### src/rtl/tt_wokwi_380408774591779841.sv
// Audio tone generator: a 16-bit phase counter is scaled by a power of two
// into an 8-bit sawtooth or triangle sample. A first-order sigma-delta
// modulator turns that sample into a 1-bit PDM stream on uio_out[7].
// The sample is also mirrored on uo_out.
module tt_wokwi_380408774591779841 (
    input  logic       clk,
    input  logic       rst_n,
    input  logic       ena,
    input  logic [7:0] ui_in,
    input  logic [7:0] uio_in,
    output logic [7:0] uo_out,
    output logic [7:0] uio_out,
    output logic [7:0] uio_oe
);

    localparam int PHASE_W = 16;
    localparam int DATA_W  = 8;

    // Fold the upper half of the ramp back down so one period of p gives
    // one up-and-down sweep at twice the ramp slope.
    function automatic logic [DATA_W-1:0] tri_fold(input logic [DATA_W-1:0] p);
        return p[DATA_W-1] ? {~p[DATA_W-2:0], 1'b0} : {p[DATA_W-2:0], 1'b0};
    endfunction

    logic [3:0]         shift_by;
    logic               mute;
    logic               wave_sel;

    logic [PHASE_W-1:0] phase_q, phase_d;
    logic [DATA_W-1:0]  sample_q, sample_d;
    logic [DATA_W-1:0]  acc_q, acc_d;
    logic               pdm_q, pdm_d;

    logic [PHASE_W-1:0] shifted;
    logic [DATA_W-1:0]  p;
    logic [DATA_W:0]    sum;

    // Bits that are intentionally ignored by this design.
    logic unused_ok;
    assign unused_ok = &{1'b0, uio_in, ui_in[3:2], shifted[PHASE_W-1:DATA_W]};

    assign shift_by = ui_in[7:4];
    assign mute     = ui_in[1];
    assign wave_sel = ui_in[0];

    // Next-state: phase advance, waveform shaping, and the PDM accumulator.
    always_comb begin
        phase_d  = phase_q + 16'd1;
        shifted  = phase_q >> shift_by;
        p        = shifted[DATA_W-1:0];
        sample_d = p;
        if (wave_sel) begin
            sample_d = tri_fold(p);
        end
        if (mute) begin
            sample_d = '0;
        end
        // The accumulator integrates the sample already on uo_out; the carry
        // out of the 8-bit add is the PDM bit, so ones density is S/256.
        sum   = {1'b0, acc_q} + {1'b0, sample_q};
        acc_d = sum[DATA_W-1:0];
        pdm_d = sum[DATA_W];
    end

    // State registers: reset wins over enable; ena=0 freezes everything.
    always_ff @(posedge clk) begin
        if (rst_n) begin
            phase_q  <= '0;
            sample_q <= '0;
            acc_q    <= '0;
            pdm_q    <= 1'b0;
        end else if (ena) begin
            phase_q  <= phase_d;
            sample_q <= sample_d;
            acc_q    <= acc_d;
            pdm_q    <= pdm_d;
        end
    end

    assign uo_out  = sample_q;
    assign uio_out = {pdm_q, 7'b0};
    assign uio_oe  = 8'b1000_0000;

endmodule

### config.mk
export PLATFORM = asap7
export DESIGN_NAME = tt_wokwi_380408774591779841
export DESIGN_NICKNAME = d
export VERILOG_FILES = /design/src/rtl/tt_wokwi_380408774591779841.sv
export SDC_FILE = /design/constraint.sdc
export NUM_CORES = 1
export LEC_CHECK = 0
export BUFFER_PORTS_ARGS = -buffer_cell BUFx2_ASAP7_75t_R
export CORE_UTILIZATION = 60
export CORNER = BC
export CTS_CLUSTER_SIZE = 12
export DETAILED_ROUTE_END_ITERATION = 12
export PLACE_DENSITY_LB_ADDON = 0.1
export SKIP_CTS_REPAIR_TIMING = 1
export SLEW_MARGIN = 10
export SYNTH_ARGS = -nofsm -noshare
export SYNTH_HDL_FRONTEND = slang
export SYNTH_SLANG_ARGS = --single-unit
### constraint.sdc
# times in ps, capacitances in fF
create_clock -name clk -period 526 [get_ports clk]
set_clock_uncertainty 15 [all_clocks]
set_input_delay 26.3 -clock clk [delete_from_list [all_inputs] [get_ports clk]]
set_output_delay 26.3 -clock clk [all_outputs]
set_load 1 [all_outputs]
### After elaboration in Yosys (flattened, before gate mapping)

Index checks and enable logic that the tools add are counted.

| storage, ports and cells | value |
|---|---|
| flip-flop bits (word level) | 33 |
| input bits | 19 |
| output and inout bits | 24 |
| logic and storage cells | 11 |

| cells by class | value |
|---|---|
| $add $sub $neg | 2 |
| shift operators | 1 |
| mux-type cells | 3 |
| bitwise gates (word level) | 1 |

Operator list:

| operator | count |
|---|---|
| $mux W8 | 3 |
| $add A16 B1 Y16 const B | 1 |
| $shr A16 B4 Y8 | 1 |
| $add A8 B8 Y9 | 1 |
| $not A7 Y7 | 1 |

### Logic depth before layout (Yosys ltp)

| depth | value |
|---|---|
| depth in word-level cells | 5 |
| gate-level depth with buffers | 9 |
| depth with buffers taken out | 9 |

### Least setup slack after synthesis

Ideal clock, no wire load.

| timing path | value |
|---|---|
| path kind | register to register |
| from | register phase_q[2] |
| to | register phase_q[15] |
| library setup time | 14.9 ps |
| arrival time | 257.5 ps |
| data required time | 496.1 ps |
| setup slack | 238.6 ps |
| cell stages (with the launch flop) | 8 |
| buffers on the path | 0 |
| clock period less this slack | 287.4 ps |
| path through | DFFHQNx1 OR2x2 OR5x1 OR5x1 OR5x1 OR3x1 XOR2x2 AND2x4 |

| on the way | value |
|---|---|
| longest elaborated chain between the ends | 1 |

Ends and longest elaborated chain:

| item | line | RTL |
|---|---|---|
| from (decl) | 29 | `logic [PHASE_W-1:0] phase_q, phase_d;` |
| from (signal assigned) | 73 | `phase_q <= phase_d;` |
| $add A16 B1 Y16 | 48 | `phase_d = phase_q + 16'd1;` |

Every way passes these cells.
A chain may end at the register's enable or synchronous reset.

### Worst setup path after layout

Same ends and word-level chain as after synthesis.

==> out/metrics.csv <==
metric,value,unit
grt.total_usage,7.904,%
grt_pass1_vias,2508,
min_period,299.7,ps
async_flop_share,0,%
seqCellArea,9.623,sq um
ys_seq_area_share,25.59,%
area_growth,4.846,%
route.detailed.drc,0,
start_kind,flip-flop,
cts_tree,built,
place.port_buffers,17,
seqPwrFrac,47.8,%
wl_per_cell,1.595,microns
viasPerCell,6.849,
nFillCells,389,
worstSetupPathType,reg2reg,
slowest_delay,50,ps
ys_top_cells_by_area,"DFFHQNx1 26%, OA211x2 10%, BUFx2 6.8%, NAND2x1 6.3%, AND3x1 5.8%",
yosys_most_used_dff,DFFHQNx1,
cp_data_arrival_time,315,ps
firstDrtPassIters,3,
grt_max_degree,40,
wl_m3,333,microns
cts_buffers,5,
ys_types,36,
wl,622,microns
setup_viol,0,
synthCells,327,
synth_compound_area_share,28.77,%
status,"complete, no violations",
ir_drop,1959,uV
yosys_warnings,1,
pin_count,43,
hpwl,472.5,microns
num_rows,29,
dpl.cell_count,379,
cp_common_cell,OR5x1,
start_util,60.91,%
m2_length,234,microns
vias,2671,
dieWidth,9.916,microns
nNetsFinal,351,
pwr-share-clk,30.1,%
hold_viol,0,
synth_comb_area_leader,compound AO/OA/AOI/OAI gates,
slew_viol_final,0,
crit_slowest_cell,DFFHQNx1,
core_area,61.73,sq um
hp-class,in2reg,
combPwrFrac,22.1,%
power_leakage,0.02550,uW
ys_seq_elements,33,
die_h,9.916,microns
postSynthAreaPerCell,0.1150,sq um
synthAdderAreaFrac,1.241,%
drtIter0Drc,87,
synthSimpleGateAreaFrac,27.34,%
synth-xor-area-share,5.545,%
cts-root-buf,BUFx2,
grt_pass1_wl,1.043,mm
synth_commonest_cells,"35 x BUFx2, 35 x INVx1, 33 x DFFHQNx1, 33 x OA211x2, 27 x NAND2x1",
path_cells,"OR2x2, OR5x1, OR5x1, OR5x1, OR3x1, XOR2x2, AND2x4",
clockBufferDepth,2,
routabilityCongestion,0.5264,
clk_latency,39,ps
stdcell_count,390,
htreeDepth,2,
ant_nets,0,
powerDensity,5375,nW/um^2
cp_max_fo,6,
cp-end-kind,flip-flop,
dr_wl_m4,34,microns
clk_pin_slew,25,ps
synth_top_area_cell,DFFHQNx1,
synth.top_cell.area_share,25.59,%
rsz0062_at_grt,false,
tightest_slew,166.6,ps
layout-drive-gt1-share,36.75,%
cap_violations,0,
cp_data_required_time,541,ps
synthesis.area,37.60,sq um
r2r_setup_slack,226,ps
clock-sinks,33,
overflow,0,
switching_share,30.19,%
dieArea,98.33,sq um
p_switching,63.97,uW
fin_crit_sh,56.99,%
finalSetupTns,0,ps
multi_input_area,23.65,sq um
diodes,0,
intPower,147.9,uW
fmax,3336,MHz
slew_headroom,47.94,%
-- power groups by stage --
stage	clock network (uW)	logic, uW	registers [uW]
floorplan	0	45.8	104
global placement	0	45.9	105
detailed placement	0	46.3	105
CTS	64.8	46.4	101
global route	66.9	49.2	102
finish	63.7	46.9	101
-- cell type report --
| type | instances | share of cell area (%) |
|---|---|---|
| inverter | 36 | 4.068 |
| clock inverter | 2 | 0.3698 |
| timing repair buffer | 20 | 3.698 |
| clock buffer | 6 | 1.516 |
| tie | 15 | 1.664 |
| sequential | 33 | 24.41 |
| multi-input combinational | 220 | 59.99 |
| tap | 58 | 4.290 |
-- placed cells by master (no fill, tap or decap), drive strengths merged, types with 5 or more instances in the layout --
master,instances
XNOR2,11
TIELO,14
NAND2,27
AOI21,9
DFFHQN,33
INV,38
OAI21,6
OR3,18
OA21,14
OR2,8
OA22,5
NOR2,8
BUF,26
AND2,15
OA211,33
AND3,25
OR4,5
AO21,8
-- final timing paths --
path,startpoint,end,depth (start not counted)
worst max-delay path,phase_q[2],phase_q[15],7
worst min-delay path,rst_n,uo_out[5],4
worst max register to register,phase_q[2],phase_q[15],7
worst min register to register,phase_q[12],phase_q[12],2
-- routing by layer --
layer  vias up  share of wire, %  global-route usage, %
M7           -                 0                      0
M6           0                 0                      0
M5           0               3.1                  1.984
M4          21               5.5                  2.192
M3          80                54                  18.03
M2        1450                38                  15.76
M1        1120                 -                      -
-- state kept, by name, summed over array words and instances, names as in the netlist --
name	cells
phase_q	16
uo_out	8
pdm_q	1
acc_q	8
-- stage by stage --
| stage | instance area, sq um | worst slack (ps) | util (%) | total power, uW | hold WS (ps) |
|---|---|---|---|---|---|
| floorplan | 38.17 | 238.6 | - | 149.5 | 6.034 |
| global route | 39.42 | 220.4 | 63.86 | 217.7 | 5.979 |
| finish | 39.42 | 226.3 | 63.86 | 211.9 | 5.389 |
| global placement | 38.46 | 203.1 | 62.31 | 150.9 | 24.89 |
| CTS | 39.21 | 227.3 | 63.51 | 212.4 | -18.91 |
| detailed placement | 38.46 | 201.1 | 62.31 | 151.4 | 24.98 |
-- cell families after synthesis --
family,after synthesis
and+or+nand+nor,113
buffers and inverters,72
adders and majority gates,3
xor gates and xnor gates,13
other,2
DFF,33
AOI/OAI and AO/OA,91
-- worst max-delay path, delay by kind of cell (launching register included) --
| kind | cells | cell delay [ps] |
|---|---|---|
| flip-flops | 1 | 50 |
| XOR/XNOR | 1 | 26 |
| AND/OR/NAND/NOR | 6 | 199 |
No activity file was read; power rests on OpenSTA's default activity.
